==> config.mk <==
export PLATFORM = ihp-sg13g2
export DESIGN_NAME = alu_issue_stage
export DESIGN_NICKNAME = d
export VERILOG_FILES = /design/src/rtl/alu_issue_stage.sv
export SDC_FILE = /design/constraint.sdc
export NUM_CORES = 1
export LEC_CHECK = 0
export BUFFER_PORTS_ARGS = -buffer_cell sg13g2_buf_4
export CAP_MARGIN = 20
export CELL_PAD_IN_SITES_DETAIL_PLACEMENT = 2
export CELL_PAD_IN_SITES_GLOBAL_PLACEMENT = 2
export CORE_MARGIN = 20
export CORE_UTILIZATION = 26
export DETAILED_ROUTE_END_ITERATION = 10
export PLACE_DENSITY = 0.88
export SYNTH_ARGS = -nofsm -noshare
export SYNTH_HDL_FRONTEND = slang
export SYNTH_SLANG_ARGS = --single-unit
==> constraint.sdc <==
create_clock -name clk -period 1.1 [get_ports clk]
set_input_delay 0.275 -clock clk [delete_from_list [all_inputs] [get_ports clk]]
set_output_delay 0.275 -clock clk [all_outputs]
set_load 0.03 [all_outputs]
==> src/rtl/alu_issue_stage.sv <==
// ID->EX issue register for the RVX10 pipeline.
// Decodes opcode/funct3/funct7 into the 5-bit ALU control code, picks operand B,
// and holds the op in a single registered slot behind a valid/ready handshake
// with stall and flush. Undecodable ops still flow, flagged illegal with code 00000.
module alu_issue_stage #(
  parameter int XLEN = 32,
  parameter int RD_W = 5
) (
  input  logic            clk,
  input  logic            reset_n,
  input  logic            flush,
  input  logic            in_valid,
  output logic            in_ready,
  input  logic [31:0]     in_instr,
  input  logic [XLEN-1:0] in_rs1_data,
  input  logic [XLEN-1:0] in_rs2_data,
  input  logic [XLEN-1:0] in_imm,
  output logic            out_valid,
  input  logic            out_ready,
  output logic [4:0]      out_alucontrol,
  output logic [XLEN-1:0] out_a,
  output logic [XLEN-1:0] out_b,
  output logic [RD_W-1:0] out_rd,
  output logic            out_illegal
);

  // Opcodes the stage recognises
  localparam logic [6:0] OP_R      = 7'b0110011;
  localparam logic [6:0] OP_I      = 7'b0010011;
  localparam logic [6:0] OP_CUST   = 7'b0001011;
  localparam logic [6:0] OP_LOAD   = 7'b0000011;
  localparam logic [6:0] OP_STORE  = 7'b0100011;
  localparam logic [6:0] OP_BRANCH = 7'b1100011;
  localparam logic [6:0] OP_LUI    = 7'b0110111;
  localparam logic [6:0] OP_JAL    = 7'b1101111;
  localparam logic [6:0] OP_JALR   = 7'b1100111;

  // ALU control codes, exactly as the execute stage decodes them
  localparam logic [4:0] ALU_ADD  = 5'b00000;
  localparam logic [4:0] ALU_SUB  = 5'b00001;
  localparam logic [4:0] ALU_AND  = 5'b00010;
  localparam logic [4:0] ALU_OR   = 5'b00011;
  localparam logic [4:0] ALU_XOR  = 5'b00100;
  localparam logic [4:0] ALU_SLT  = 5'b00101;
  localparam logic [4:0] ALU_SLL  = 5'b00110;
  localparam logic [4:0] ALU_SRL  = 5'b00111;
  localparam logic [4:0] ALU_ANDN = 5'b01000;
  localparam logic [4:0] ALU_ORN  = 5'b01001;
  localparam logic [4:0] ALU_XNOR = 5'b01010;
  localparam logic [4:0] ALU_MIN  = 5'b01011;
  localparam logic [4:0] ALU_MAX  = 5'b01100;
  localparam logic [4:0] ALU_MINU = 5'b01101;
  localparam logic [4:0] ALU_MAXU = 5'b01110;
  localparam logic [4:0] ALU_ROL  = 5'b01111;
  localparam logic [4:0] ALU_ROR  = 5'b10000;
  localparam logic [4:0] ALU_ABS  = 5'b10001;

  typedef struct packed {
    logic       illegal;
    logic [4:0] code;
  } dec_t;

  // Pure decode of the control fields; an illegal result always carries code 00000
  function automatic dec_t decode_op(input logic [6:0] op, input logic [2:0] f3,
                                     input logic [6:0] f7);
    dec_t r;
    r.illegal = 1'b0;
    r.code    = ALU_ADD;
    case (op)
      OP_R: begin
        if (f7 == 7'b0100000) begin
          if (f3 == 3'b000) begin
            r.code = ALU_SUB;
          end else begin
            r.illegal = 1'b1;
          end
        end else if (f7 == 7'b0000000) begin
          case (f3)
            3'b000:  r.code = ALU_ADD;
            3'b001:  r.code = ALU_SLL;
            3'b010:  r.code = ALU_SLT;
            3'b100:  r.code = ALU_XOR;
            3'b101:  r.code = ALU_SRL;
            3'b110:  r.code = ALU_OR;
            3'b111:  r.code = ALU_AND;
            default: r.illegal = 1'b1;
          endcase
        end else begin
          r.illegal = 1'b1;
        end
      end
      OP_I: begin
        // funct7 is immediate bits except for the shifts, where it must be zero
        case (f3)
          3'b000:  r.code = ALU_ADD;
          3'b010:  r.code = ALU_SLT;
          3'b100:  r.code = ALU_XOR;
          3'b110:  r.code = ALU_OR;
          3'b111:  r.code = ALU_AND;
          3'b001: begin
            if (f7 == 7'b0000000) begin
              r.code = ALU_SLL;
            end else begin
              r.illegal = 1'b1;
            end
          end
          3'b101: begin
            if (f7 == 7'b0000000) begin
              r.code = ALU_SRL;
            end else begin
              r.illegal = 1'b1;
            end
          end
          default: r.illegal = 1'b1;
        endcase
      end
      OP_CUST: begin
        case (f7)
          7'b0000000: begin
            case (f3)
              3'b000:  r.code = ALU_ANDN;
              3'b001:  r.code = ALU_ORN;
              3'b010:  r.code = ALU_XNOR;
              default: r.illegal = 1'b1;
            endcase
          end
          7'b0000001: begin
            case (f3)
              3'b000:  r.code = ALU_MIN;
              3'b001:  r.code = ALU_MAX;
              3'b010:  r.code = ALU_MINU;
              3'b011:  r.code = ALU_MAXU;
              default: r.illegal = 1'b1;
            endcase
          end
          7'b0000010: begin
            case (f3)
              3'b000:  r.code = ALU_ROL;
              3'b001:  r.code = ALU_ROR;
              default: r.illegal = 1'b1;
            endcase
          end
          7'b0000011: begin
            // ABS is unary; the rs2 field is don't-care
            if (f3 == 3'b000) begin
              r.code = ALU_ABS;
            end else begin
              r.illegal = 1'b1;
            end
          end
          default: r.illegal = 1'b1;
        endcase
      end
      OP_LOAD, OP_STORE, OP_LUI, OP_JAL, OP_JALR: r.code = ALU_ADD;
      OP_BRANCH: r.code = ALU_SUB;
      default:   r.illegal = 1'b1;
    endcase
    if (r.illegal) begin
      r.code = ALU_ADD;
    end else begin
      r.code = r.code;
    end
    return r;
  endfunction

  logic            valid_q, valid_d;
  logic [4:0]      code_q, code_d;
  logic [XLEN-1:0] a_q, a_d;
  logic [XLEN-1:0] b_q, b_d;
  logic [RD_W-1:0] rd_q, rd_d;
  logic            ill_q, ill_d;

  logic            capture_s;
  logic            fire_s;
  logic            use_imm_s;
  dec_t            dec_s;
  logic            unused_rs_fields_s;

  // Register-source index fields are not needed here; operands arrive already read
  assign unused_rs_fields_s = ^in_instr[24:15];

  // Handshake: single entry, so a new op is accepted only if the slot empties this edge
  assign in_ready  = !valid_q | out_ready;
  assign fire_s    = valid_q & out_ready;
  assign capture_s = in_valid & in_ready & !flush;

  // Decode and operand-B selection for the op offered this cycle
  always_comb begin
    dec_s     = decode_op(in_instr[6:0], in_instr[14:12], in_instr[31:25]);
    use_imm_s = 1'b0;
    case (in_instr[6:0])
      OP_I, OP_LOAD, OP_STORE: use_imm_s = 1'b1;
      default:                 use_imm_s = 1'b0;
    endcase
  end

  // Next-state for the issue slot: flush wins, then capture, then drain on fire
  always_comb begin
    valid_d = valid_q;
    code_d  = code_q;
    a_d     = a_q;
    b_d     = b_q;
    rd_d    = rd_q;
    ill_d   = ill_q;
    if (flush) begin
      valid_d = 1'b0;
    end else if (capture_s) begin
      valid_d = 1'b1;
      code_d  = dec_s.code;
      a_d     = in_rs1_data;
      b_d     = use_imm_s ? in_imm : in_rs2_data;
      rd_d    = in_instr[7 +: RD_W];
      ill_d   = dec_s.illegal;
    end else if (fire_s) begin
      valid_d = 1'b0;
    end else begin
      valid_d = valid_q;
    end
  end

  // Issue slot registers; asynchronous reset drops any held op immediately
  always_ff @(posedge clk or negedge reset_n) begin
    if (!reset_n) begin
      valid_q <= 1'b0;
      code_q  <= 5'b00000;
      a_q     <= '0;
      b_q     <= '0;
      rd_q    <= '0;
      ill_q   <= 1'b0;
    end else begin
      valid_q <= valid_d;
      code_q  <= code_d;
      a_q     <= a_d;
      b_q     <= b_d;
      rd_q    <= rd_d;
      ill_q   <= ill_d;
    end
  end

  assign out_valid      = valid_q;
  assign out_alucontrol = code_q;
  assign out_a          = a_q;
  assign out_b          = b_q;
  assign out_rd         = rd_q;
  assign out_illegal    = ill_q;

endmodule

# [Word-level counts from Yosys, hierarchy flattened]
# Cells that the tools add are included.
[word_totals] elab_cells=74 output_inout_bits=77 register_bits=76 input_bits=133
[op_classes] n_mux=29 n_reduce_logical=14 bitwise=5 eq_ne=20
[op_table] operator="one-hot mux 5 bit (4 select lines)" n=2
[op_table] operator="two-way mux 32 bit" n=1
[op_table] operator="one-hot mux 5 bit (6 select lines)" n=1
[op_table] operator="== test 7 x 6 -> 1 bit, second input constant" n=4
[op_table] operator="== test 7 x 2 -> 1 bit, second input constant" n=3
[op_table] operator="== test 7 bit, second input constant" n=3
[op_table] operator="one-hot mux 3 bit (6 select lines)" n=1
[op_table] operator="one-hot mux 4 bit (4 select lines)" n=1
[op_table] operator="two-way mux 5 bit" n=3
[op_table] operator="== test 3 bit, second input constant" n=4
[op_table] operator="two-way mux 1 bit" n=12
[op_table] operator="one-hot mux 4 bit (3 select lines)" n=1
[op_table] operator="one-hot mux 5 bit (2 select lines)" n=1
[op_table] operator="one-hot mux 1 bit (4 select lines)" n=2
[op_table] operator="== test 7 x 1 -> 1 bit, second input constant" n=1
[op_table] operator="== test 7 x 4 -> 1 bit, second input constant" n=1
[op_table] operator="== test 7 x 5 -> 1 bit, second input constant" n=1
[op_table] operator="logical NOT 7 bit" n=1
[op_table] operator="OR reduction 7 bit" n=1
[op_table] operator="== test 3 x 2 -> 1 bit, second input constant" n=2
[op_table] operator="two-way mux 3 bit" n=2
[op_table] operator="two-way mux 6 bit" n=1
[op_table] operator="OR reduction 3 bit" n=2
[op_table] operator="OR reduction 6 bit" n=1
[op_table] operator="other kinds (12)" n=16

# [Depth between registers and ports, before layout]
# Gate-level depths: netlist (run 1).
[logic_depth] word_depth=7 ltp_mapped=7 mapped_depth_nobuf=5

# [Worst setup path before layout (run 1)]
# Ideal clock, no wire load.
[synth_path] path_kind="reg2reg" start="register valid_q, in the netlist out_valid" end="register a_q[29], in the netlist out_a[29]" arrival_time_ns=1.090 path_buffers=3 required_ns=0.983 setup_ns=0.117 period_less_slack_ns=1.208 path_stages_with_launch=7 path_slack_ns=-0.108 cell_sequence="dfrbpq_1 nand2b_1 and2_1 buf_2 buf_8 buf_2 mux2_1"
[synth_via] elab_chain_len=5
[synth_lines] item="from (decl)" line_no="166" text="logic valid_q, valid_d;"
[synth_lines] item="from (signal assigned)" line_no="231" text="valid_q <= valid_d;"
[synth_lines] item="logical NOT 1 bit" line_no="183" text="assign in_ready = !valid_q | out_ready;"
[synth_lines] item="OR 1 bit" line_no="183"
[synth_lines] item="via in_ready" line_no="13" text="output logic in_ready,"
[synth_lines] item="AND 1 bit (2 in a row)" line_no="185" text="assign capture_s = in_valid & in_ready & !flush;"
[synth_lines] item="AND reduction 2 bit (no line)"
[synth_lines] item="to (signal assigned)" line_no="226" text="a_q <= '0;"
[synth_lines] item="to (signal assigned)" line_no="233" text="a_q <= a_d;"
[synth_lines] item="to (decl)" line_no="168" text="logic [XLEN-1:0] a_q, a_d;"
# The timed path passes the listed nets, and every way through them passes these cells.
# A chain may end at the register's enable or synchronous reset.

# [Worst setup path in the final report (run 1)]
[layout_path] start="input port in_instr[2]" end="register code_q[4], in the netlist out_alucontrol[4]"
[layout_via] elab_chain_len=4 elab_cells_between_ends=13 cone_classes="eq/ne: 9; mux: 3; reduce/logical: 1"
[layout_lines] item="from (decl)" line_no="14" text="input logic [31:0] in_instr,"
[layout_lines] item="== test 7 x 2 -> 1 bit (tied with other cells)" line_no="69" text="case (op)"
[layout_lines] item="OR reduction 6 bit (no line)"
[layout_lines] item="one-hot mux 1 bit (4 select lines)" line_no="69"
[layout_lines] item="two-way mux 5 bit *" line_no="158" text="if (r.illegal) begin"
[layout_lines] item="to (signal assigned)" line_no="232" text="code_q <= code_d;"
[layout_lines] item="to (decl)" line_no="167" text="logic [4:0] code_q, code_d;"
# Every way passes the cells marked *; elsewhere a longest branch is shown, timed or not.

==> results of run 1 <==
==> power by group <==
group / total, mW / switching [mW] / internal [mW]
sequential: 4.36 / 0.155 / 4.21
clock: 3.11 / 0.928 / 2.19
combinational: 1.70 / 0.823 / 0.876
total: 9.17 / 1.91 / 7.27
==> layer usage <==
layer   vias up  global-route usage, %
Metal1     1839                      -
Metal2     1648                  20.21
Metal3       21                  10.13
Metal4        0                      0
Metal5        -                      0
==> metrics by stage <==
step           util, %  setup TNS [ps]
2_1_floorplan        -          -629.6
3_3_place_gp     40.84          -10360
3_5_place_dp     40.84          -12230
4_1_cts          44.01               0
5_1_grt          44.34          -114.0
6_report         44.34               0
==> worst reg2reg max path: cells and delay by family, from the launching register on <==
family | cells | stage delay, ps
buffers and inverters | 3 | 370
and+or+nand+nor | 3 | 240
DFF | 1 | 190
AOI/OAI and AO/OA | 1 | 50
==> cell type report <==
class	instances	share of cell area, %
sequential	76	33.91
clock buffer	17	6.822
clock inverter	4	0.1982
inverter	7	0.3469
timing repair buffer	281	34.80
multi-input combinational	244	23.92
==> cell usage after synthesis <==
| library cell | instances |
|---|---|
| dfrbpq_1 | 76 |
| o21ai_1 | 43 |
| a21oi_1 | 39 |
| mux2_1 | 38 |
| nand2_1 | 37 |
| nor2b_1 | 36 |
| buf_1 | 9 |
| buf_2 | 7 |
| buf_8 | 7 |
| inv_1 | 7 |
| nand3b_1 | 6 |
| a22oi_1 | 5 |
| nand2b_1 | 5 |
| nor4_1 | 5 |
| and2_1 | 4 |
| nand3_1 | 4 |
| nand4_1 | 3 |
| nor2_1 | 3 |
| or2_1 | 3 |
| a21o_1 | 2 |
| nor4_2 | 2 |
| or2_2 | 2 |
| xor2_1 | 2 |
| and4_1 | 1 |
| buf_4 | 1 |
| nor3_1 | 1 |
| or3_1 | 1 |
| or4_1 | 1 |
| or4_2 | 1 |
==> how the worst min path moves through the flow <==
stage	from	endpoint	slack, ps	depth (start not counted)
2_1_floorplan	flush	out_valid	330	1
3_3_place_gp	out_b[0]	out_b[0]	270	2
3_5_place_dp	out_b[20]	out_b[20]	280	2
4_1_cts	flush	out_valid	90	2
5_1_grt	flush	out_valid	60	2
6_report	flush	out_valid	100	2
==> cells by family after synthesis <==
group / count (synthesis) / share of synthesized area [%]
and+or+nand+nor: 115 / 15.86
muxes: 38 / 10.34
xor gates and xnor gates: 2 / 0.4353
AOI/OAI and AO/OA: 89 / 12.35
buffers and inverters: 31 / 5.196
DFF: 76 / 55.82
==> flip-flops by register name (all words and copies together), names as in the netlist <==
| name | flops |
|---|---|
| out_alucontrol | 5 |
| out_valid | 1 |
| out_illegal | 1 |
| out_a | 32 |
| out_b | 32 |
| out_rd | 5 |
==> repair_timing <==
item | in CTS | in global routing
gates resized for setup | 1 | 7
setup buffers | 1 | 2
hold buffers | 0 | 0
setup endpoints to repair | 4 | 34
pin swaps | 1 | 3
==> impl_metrics.py, run 1 <==
metrics = {
    "outcome": {
        "status": "complete, but fails checks",
        "violated_checks": "fanout limit",
    },
    "floorplanning": {
        "floorplan.tapcells": 0,
        "die_x_um": 200.2,
        "rows": 41,
        "die-height_um": 200.2,
        "design.die.area_mm2": 0.04007,
        "top_level_ports": 210,
        "core_area_mm2": 0.02477,
        "initial_core_util_pct": 26.92,
    },
    "clock_network": {
        "clkSinkCount": 76,
        "clk_pin_slew_ps": 30,
        "clock_latency_ps": 300,
        "cts.path.max_buffers": 2,
        "cts_max_level": 4,
        "clock_tree.root_cell": "buf_8",
        "cts_tree": "done",
        "cts_made_buffers": 17,
    },
    "global_route": {
        "wire_length_of_the_first_global_routing_pass_um": 31890,
        "grt_use_total_pct": 7.297,
        "pin_count_of_the_biggest_net_entering_global_routing": 17,
        "grt_antenna_before_repair": 0,
        "grt_pass1_vias": 3918,
        "grt_overflow": 0,
    },
    "place": {
        "place.detailed.instances": 605,
        "port_buffers": 199,
        "gp_congestion": 0.5678,
        "dp.final_hpwl_um": 18440,
        "placed_area_mm2": 0.01012,
        "preCtsSetupSlack_ps": -316.5,
    },
    "critical_path": {
        "critical_path.startpoint_type": "primary input",
        "crit_cells": 6,
        "critical_path_peak_fanout": 4,
        "cp_data_arrival_time_ps": 1260,
        "worst_reg_to_reg_cells": 7,
        "crit_required_ps": 1260,
        "reg2reg_from": "out_valid",
        "critical-path-slowest-cell": "or4_1",
        "worstSetupStartpoint": "in_instr[2]",
        "crit_path_end": "out_alucontrol[4]",
        "number_of_buffers_and_inverters_on_the_critical_path": 1,
        "critPathKind": "in2reg",
        "crit_path_end_kind": "flip-flop",
        "cell_breakdown_of_the_critical_path": "buf_16 -> nand3b_1 -> or4_1 -> nor4_2 -> nand4_1 -> o21ai_1",
        "cpLargestDelayFamily": "simple AND/OR/NAND/NOR gates",
        "timing.critical_path.slowest_cell_delay_ps": 280,
        "r2r-end": "out_b[17]",
        "ff2ff_setup_slack_ps": 120,
    },
    "sta": {
        "hold_violations": 0,
        "fin_worst_skew_ps": 5.391,
        "grt_setup_unrepaired": "true",
        "timing.hold.ws_ps": 102.3,
        "drv_fanout": 1,
        "tightest_slew_ps": 215.6,
        "worst_slack_ps": 6.974,
        "maxClockFrequency_mhz": 914.9,
        "layout_worst_path_cycle_share_pct": 99.37,
        "slew_viol_final": 0,
        "shortest_period_the_worst_path_allows_ps": 1093,
        "finalSetupViolCount": 0,
        "slew_headroom_pct": 91.40,
    },
    "detailed_routing": {
        "detail_route.wirelength.metal2_um": 13200,
        "detail_route.first_pass.iterations": 4,
        "route.vias.total": 3508,
        "metal4RoutedLength_um": 128,
        "metal3_length_um": 8377,
        "remaining_drc_errors": 0,
        "detail_route.iter0.violations": 90,
        "top_layer": "Metal4",
        "postRouteAntennaNets": 0,
        "average_wire_per_cell_in_the_routed_design_um": 34.51,
        "route.detailed.vias_per_inst": 5.577,
        "final_routed_wirelength_um": 21710,
    },
    "finish": {
        "layout_common_cells": "205 x buf_4, 75 x dfrbpq_1, 45 x buf_1",
        "number_of_antenna_diodes": 0,
        "leading_cell_type_in_the_layout_fill_and_taps_excluded": "buf_4",
        "finalInstanceArea_mm2": 0.01098,
        "layout-area-overhead-vs-synth_pct": 64.69,
        "seqCellArea_mm2": 0.003725,
        "final_cell_count_no_fill": 629,
        "filler_cell_count": 1554,
        "share_of_final_layout_standard_cells_stronger_than_drive_strength_1_pct": 41.65,
        "multi_input_area_mm2": 0.002627,
        "fin_nets": 760,
    },
    "synth": {
        "mean_syn_cell_area_um2": 19.00,
        "postSynthCellCount": 351,
        "syn_nets": 484,
        "synthDistinctLibCells": 29,
        "postSynthRegisterBits": 76,
        "yosysTopAreaCellShare_pct": 55.82,
        "synth.yosys.seq_area_share_pct": 55.82,
        "yosys.area.top_type": "dfrbpq_1",
        "mappedNetlistArea_mm2": 0.006670,
        "ys.warnings.count": 1,
        "synth_top_cells_by_area": "dfrbpq_1 56%, mux2_1 10%, o21ai_1 5.8%",
    },
    "power": {
        "vdd.ir_drop.worst_uv": 16330,
        "leakage_nw": 959.6,
        "p_per_cell_area_mw_per_mm2": 835.3,
        "power.total_mw": 9.175,
    },
    "flow_run": {
        "timing.max_cap.violations": 0,
    },
    "min_path": {
        "hold_path_class": "in2reg",
    },
}
(Power assumes the default switching activity.)
==> run 2, diff against run 1 <==
--- a/config.mk
+++ b/config.mk
@@ -5,6 +5,7 @@
 export SDC_FILE = /design/constraint.sdc
 export NUM_CORES = 1
 export LEC_CHECK = 0
+export ABC_AREA = 1
 export BUFFER_PORTS_ARGS = -buffer_cell sg13g2_buf_4
 export CAP_MARGIN = 20
 export CELL_PAD_IN_SITES_DETAIL_PLACEMENT = 2
@@ -12,7 +13,7 @@
 export CORE_MARGIN = 20
 export CORE_UTILIZATION = 26
 export DETAILED_ROUTE_END_ITERATION = 10
-export PLACE_DENSITY = 0.88
+export PLACE_DENSITY = 0.9
 export SYNTH_ARGS = -nofsm -noshare
 export SYNTH_HDL_FRONTEND = slang
 export SYNTH_SLANG_ARGS = --single-unit
==> run 2 against run 1 <==
First-iteration DRC count increased by 51%; cell area increased by 2.1%; synthesized cell count increased by 12%; the flow still finishes with violations (fanout limit); via count increased by 8.0%.
==> impl_metrics.py, run 2 <==
metrics = {
    "detailed_routing": {
        "remaining_drc_errors": 0,
        "route.vias.total": 3788,
        "average_wire_per_cell_in_the_routed_design_um": 34.94,
        "detail_route.iter0.violations": 136,
        "final_routed_wirelength_um": 24390,
        "postRouteAntennaNets": 0,
        "detail_route.first_pass.iterations": 4,
        "route.detailed.vias_per_inst": 5.427,
    },
    "sta": {
        "slew_headroom_pct": 90.17,
        "finalSetupViolCount": 0,
        "tightest_slew_ps": 246.4,
        "slew_viol_final": 0,
        "drv_fanout": 1,
        "layout_worst_path_cycle_share_pct": 91.87,
        "shortest_period_the_worst_path_allows_ps": 1011,
        "hold_violations": 0,
        "timing.hold.ws_ps": 107.5,
        "maxClockFrequency_mhz": 989.5,
        "grt_setup_unrepaired": "false",
        "fin_worst_skew_ps": 6.851,
    },
    "synth": {
        "synth.yosys.seq_area_share_pct": 55.73,
        "syn_nets": 525,
        "mean_syn_cell_area_um2": 17.05,
        "ys.warnings.count": 1,
        "synthDistinctLibCells": 19,
        "synthMuxAreaShare_pct": 10.05,
        "yosysTopAreaCellShare_pct": 55.73,
        "synth_top_cells_by_count": "77 x nand2_1, 76 x dfrbpq_1, 47 x inv_1",
        "synth_compound_gate_area_share_pct": 11.99,
        "mappedNetlistArea_mm2": 0.006682,
        "synth_xor_area_share_pct": 0,
        "synth_top_cells_by_area": "dfrbpq_1 56%, mux2_1 10%, nand2_1 8.4%",
        "yosys.area.top_type": "dfrbpq_1",
        "synthSimpleGateAreaFrac_pct": 15.29,
        "dominantRegCellSynth": "dfrbpq_1",
        "postSynthCellCount": 392,
        "synthMostInstantiatedCell": "nand2_1",
        "combinational_family_with_the_most_area_after_synthesis": "simple AND/OR/NAND/NOR gates",
        "postSynthRegisterBits": 76,
    },
    "floorplanning": {
        "die-height_um": 200.3,
        "rows": 41,
        "floorplan.tapcells": 0,
        "core_area_mm2": 0.02477,
        "die_x_um": 200.3,
        "initial_core_util_pct": 26.98,
        "design.die.area_mm2": 0.04013,
        "top_level_ports": 210,
    },
    "global_route": {
        "grt_use_total_pct": 8.131,
        "pin_count_of_the_biggest_net_entering_global_routing": 17,
        "wire_length_of_the_first_global_routing_pass_um": 35360,
        "grt_pass1_vias": 4316,
        "grt_antenna_before_repair": 0,
        "grt_overflow": 0,
    },
    "power": {
        "vdd.ir_drop.worst_uv": 9512,
        "net-switching-power_mw": 2.058,
        "p_per_cell_area_mw_per_mm2": 837.7,
        "power_frac_clock_pct": 35.3,
        "leakage_nw": 935.7,
        "sequential_power_share_pct": 46.1,
        "power.share.switching_pct": 21.91,
        "cellInternalPower_mw": 7.333,
        "pwr-share-comb_pct": 18.6,
    },
    "finish": {
        "fin_nets": 818,
        "utilization_pct": 45.26,
        "leading_cell_type_in_the_layout_fill_and_taps_excluded": "buf_4",
        "final_cell_count_no_fill": 698,
        "share_of_final_layout_standard_cells_stronger_than_drive_strength_1_pct": 36.96,
        "layout-area-overhead-vs-synth_pct": 67.77,
        "layout_common_cells": "207 x buf_4, 76 x nand2_1, 75 x dfrbpq_1",
        "multi_input_area_mm2": 0.002508,
        "number_of_antenna_diodes": 0,
        "seqCellArea_mm2": 0.003725,
        "filler_cell_count": 1597,
    },
    "critical_path": {
        "cpLargestDelayFamily": "flip-flops",
        "cell_breakdown_of_the_critical_path": "nand2b_2 -> buf_1 -> buf_4",
        "critical-path-slowest-cell": "dfrbpq_2",
        "crit_path_end_kind": "primary output",
        "critical_path_peak_fanout": 2,
        "critPathKind": "reg2out",
        "cp_data_arrival_time_ps": 740,
        "crit_required_ps": 820,
        "timing.critical_path.slowest_cell_delay_ps": 190,
        "number_of_buffers_and_inverters_on_the_critical_path": 2,
        "critical_path.startpoint_type": "flip-flop",
    },
    "place": {
        "place.detailed.instances": 664,
        "port_buffers": 199,
        "gp_congestion": 0.5610,
        "dp.final_hpwl_um": 19630,
    },
    "clock_network": {
        "clk_pin_slew_ps": 30,
        "cts.path.max_buffers": 2,
        "holdBufCountCts": 0,
        "cts_max_level": 4,
        "clock_latency_ps": 300,
        "cts_made_buffers": 17,
        "cts_tree": "done",
        "clock_tree.root_cell": "buf_8",
        "clkSinkCount": 76,
    },
    "flow_run": {
        "timing.max_cap.violations": 0,
    },
    "outcome": {
        "violated_checks": "fanout limit",
        "status": "complete, but fails checks",
    },
    "min_path": {
        "hold_path_class": "in2reg",
    },
}
run 2: changes by cell type in the layout (fill, tap and decap cells not counted), moves of 3 or more:
cell,previous run,this run
nor4_2,4,0
nand2_2,0,3
and2_1,4,0
buf_8,15,12
nor4_1,3,0
nor2_1,3,25
nor2b_1,36,8
nand2_1,37,76
nand3_1,4,9
o21ai_1,43,10
inv_1,11,51
nand3b_1,6,0
buf_1,45,70
a22oi_1,5,32
run 2: worst reg2reg max path: stages, from the launching register on:
cell and delay [ps]:
dfrbpq_2 190, nand2b_2 60, nand2_2 60, buf_2 140
buf_8 100, buf_2 120, buf_1 110, a22oi_1 70
run 2: layout make-up:
cell class | count | area share (%)
Multi-Input combinational cell | 250 | 22.37
Clock inverter | 4 | 0.1942
Inverter | 48 | 2.347
Clock buffer | 28 | 7.396
Sequential cell | 76 | 33.23
Timing Repair Buffer | 292 | 34.47
run 2: path summary, 6_finish.rpt:
check / start / end / slack [ps] / cells past startpoint
worst max-delay path: out_valid / in_ready / 90 / 3
worst min-delay path: flush / out_valid / 110 / 2
worst max register to register: out_valid / out_b[7] / 130 / 7
worst min register to register: out_b[5] / out_b[5] / 300 / 2
max in group asynchronous: reset_n / out_a[16] / 540 / 3
min in group asynchronous: reset_n / out_alucontrol[0] / 220 / 1
run 2: repair_timing:
| item | 4_1_cts | 5_1_grt |
|---|---|---|
| setup buffers | 2 | 0 |
| gates resized for setup | 1 | 1 |
| cloned | 0 | 0 |
| endpoints found under the setup margin | 7 | 3 |
run 2: logic make-up after synthesis:
kind of cell | after synthesis
AO/OA/AOI/OAI | 82
buffers and inverters | 66
flip-flops | 76
multiplexers | 37
AND/OR/NAND/NOR | 131
run 2: layer usage:
layer | routed length [um] | GRT usage, % | part of all wire [%] | up-vias
Metal5 | 0 | 0 | 0 | -
Metal4 | 75 | 0 | 0.31 | 0
Metal3 | 9911 | 11.56 | 41 | 18
Metal2 | 14400 | 22.15 | 59 | 1795
Metal1 | - | - | - | 1975
run 2: through the flow:
| step | total power [mW] | cell area, um2 | setup slack, ps | setup TNS (ps) |
|---|---|---|---|---|
| 2_1_floorplan | 5.020 | 6731 | -22.33 | -669.8 |
| 3_3_place_gp | 5.999 | 10310 | -104.3 | -4935 |
| 3_5_place_dp | 6.082 | 10320 | -317.9 | -8412 |
| 4_1_cts | 9.476 | 11210 | 29.81 | 0 |
| 5_1_grt | 9.705 | 11210 | 34.66 | 0 |
| 6_report | 9.392 | 11210 | 89.39 | 0 |
run 2: power by group through the flow:
stage          clock [mW]  sequential (mW)  combinational [mW]
3_5_place_dp            0             4.35                1.73
2_1_floorplan           0             4.67               0.346
3_3_place_gp            0             4.32                1.68
5_1_grt              3.50             4.36                1.85
6_report             3.32             4.33                1.75
4_1_cts              3.38             4.33                1.77
==> run 3, diff against run 2 <==
--- a/config.mk
+++ b/config.mk
@@ -12,6 +12,7 @@
 export CELL_PAD_IN_SITES_GLOBAL_PLACEMENT = 2
 export CORE_MARGIN = 20
 export CORE_UTILIZATION = 26
+export CTS_BUF_LIST = sg13g2_buf_16
 export DETAILED_ROUTE_END_ITERATION = 10
 export PLACE_DENSITY = 0.9
 export SYNTH_ARGS = -nofsm -noshare
==> run 3 against run 2 <==
Power is 0.67% lower; clock skew down 2.2 ps; the run still ends with fanout limit unresolved; cell area about the same; highest routed layer unchanged; critical path type is now in2reg; sequential share of layout area about the same; wire length is 2.9% lower; largest cell class unchanged; count of clock-buffer cells in the layout is 11 lower; register-to-register slack hardly changed; worst hold slack gained 83 ps; global-route usage is 0.22 points lower; setup slack worse by 40 ps.
==> impl_metrics.py, run 3 (synthesized netlist as in run 2, its figures left out) <==
metrics = {
    "finish": {
        "number_of_antenna_diodes": 0,
        "layout_common_cells": "208 x buf_4, 76 x nand2_1, 75 x dfrbpq_1",
        "share_of_final_layout_standard_cells_stronger_than_drive_strength_1_pct": 37.05,
        "utilization_pct": 45.27,
        "leading_cell_type_in_the_layout_fill_and_taps_excluded": "buf_4",
        "layout-area-overhead-vs-synth_pct": 67.83,
        "fin_nets": 819,
    },
    "global_route": {
        "pin_count_of_the_biggest_net_entering_global_routing": 17,
        "grt_use_total_pct": 7.911,
        "grt_antenna_before_repair": 0,
        "grt_overflow": 0,
        "wire_length_of_the_first_global_routing_pass_um": 34440,
        "grt_pass1_vias": 4303,
    },
    "min_path": {
        "min_delay_path_depth": 2,
        "timing.hold.worst_endpoint": "out_valid",
        "hold_path_class": "in2reg",
        "worst_hold_startpoint": "flush",
    },
    "place": {
        "gp_congestion": 0.5610,
        "dp.final_hpwl_um": 19630,
        "port_buffers": 199,
    },
    "sta": {
        "fin_worst_skew_ps": 4.645,
        "slew_viol_final": 0,
        "drv_fanout": 1,
        "maxClockFrequency_mhz": 951.9,
        "slew_headroom_pct": 90.21,
        "tightest_slew_ps": 245.4,
        "tns_ps": 0,
        "grt_setup_unrepaired": "true",
        "hold_violations": 0,
        "shortest_period_the_worst_path_allows_ps": 1051,
        "finalSetupViolCount": 0,
        "layout_worst_path_cycle_share_pct": 95.50,
    },
    "critical_path": {
        "critical-path-slowest-cell": "nand3_1",
        "critPathKind": "in2reg",
        "r2r-end": "out_a[28]",
        "crit_required_ps": 1200,
        "worstSetupStartpoint": "in_instr[27]",
        "ff2ff_setup_slack_ps": 140,
        "critical_path.startpoint_type": "primary input",
        "timing.critical_path.slowest_cell_delay_ps": 200,
        "cp_data_arrival_time_ps": 1150,
        "cell_breakdown_of_the_critical_path": "buf_4 -> nor2_1 -> nand3_1 -> nor2b_2 -> nand2_1 -> or2_1 -> o21ai_1 -> nand2_1 -> nand2_1",
        "critPathMostFrequentCell": "nand2_1",
        "reg2reg_from": "out_valid",
        "worst_reg_to_reg_cells": 6,
        "critical_path_peak_fanout": 6,
        "crit_path_end_kind": "flip-flop",
    },
    "detailed_routing": {
        "metal3_length_um": 9842,
        "route.detailed.vias_per_inst": 5.373,
        "postRouteAntennaNets": 0,
        "detail_route.iter0.violations": 121,
        "average_wire_per_cell_in_the_routed_design_um": 33.89,
        "detail_route.wirelength.metal2_um": 13710,
        "detail_route.first_pass.iterations": 4,
        "final_routed_wirelength_um": 23690,
        "remaining_drc_errors": 0,
        "route.vias.total": 3756,
        "top_layer": "Metal4",
        "metal4RoutedLength_um": 136,
    },
    "clock_network": {
        "cts_max_level": 4,
        "cts.path.max_buffers": 2,
        "cts_tree": "done",
        "clock_tree.root_cell": "buf_16",
        "clock_latency_ps": 220,
        "clkSinkCount": 76,
        "cts_made_buffers": 17,
        "clk_pin_slew_ps": 20,
    },
    "floorplanning": {
        "design.die.area_mm2": 0.04013,
        "floorplan.tapcells": 0,
        "die_x_um": 200.3,
        "rows": 41,
        "core_area_mm2": 0.02477,
        "initial_core_util_pct": 26.98,
        "top_level_ports": 210,
        "die-height_um": 200.3,
    },
    "power": {
        "vdd.ir_drop.worst_uv": 15440,
        "p_per_cell_area_mw_per_mm2": 831.9,
        "leakage_nw": 938.9,
    },
    "outcome": {
        "status": "complete, but fails checks",
        "violated_checks": "fanout limit",
    },
    "flow_run": {
        "timing.max_cap.violations": 0,
    },
}
## run 3: cell types whose count changed in the layout (fill, tap and decap cells not counted), sizes merged
| cell | change |
|---|---|
| buf | -10 |
| inv | +11 |
## run 3: layer usage
| layer | GRT usage, % | up-vias |
|---|---|---|
| Metal1 | - | 1978 |
| Metal2 | 21.13 | 1763 |
| Metal3 | 11.58 | 15 |
| Metal4 | 0 | 0 |
| Metal5 | 0 | - |
## run 3: cell type report
cell class              count  area (um2)
multi-input cells         250        2511
clock buffers              17       771.1
fillers                  1585       13560
inverters                  48       263.1
flip-flops and latches     76        3725
clock inverters            15       81.65
repair buffers            293        3863
## run 3: per-stage QoR
stage | power (mW) | hold WS, ps | instances | worst slack [ps] | instance area (um2)
finish | 9.329 | 190.4 | 699 | 49.47 | 11210
global route | 9.653 | 168.6 | 699 | -10.25 | 11210
CTS | 9.414 | 178.0 | 699 | 68.41 | 11200
detailed placement | 6.082 | 296.2 | 664 | -317.9 | 10320
global placement | 5.999 | 288.0 | 663 | -104.3 | 10310
floorplan | 5.020 | 327.7 | 392 | -22.33 | 6731
## run 3: where the power goes
part	total [mW]	switching (mW)	internal (mW)
logic	1.73	0.858	0.874
clock network	3.27	1.01	2.27
registers	4.32	0.160	4.16
## run 3: worst max path at each step
stage	end	slack [ps]	cells past startpoint
after floorplan	out_b[0]	-20	8
after global placement	out_b[11]	-100	10
after detailed placement	out_b[7]	-320	9
after CTS	out_a[13]	70	6
after global routing	out_alucontrol[0]	-10	10
final	out_alucontrol[1]	50	9
## run 3: repair_timing
action / CTS / global route
setup buffers: 3 / 0
pin swaps: 1 / 0
hold buffers: 0 / 0
endpoints found under the hold margin: 0 / 0
endpoints found under the setup margin: 7 / 6
resized for setup: 1 / 3
## run 3: worst max-delay path: cells and delay by family
kind / cells / cell delay [ps]
compound gates: 1 / 40
simple gates: 7 / 760
buf+inv: 1 / 60
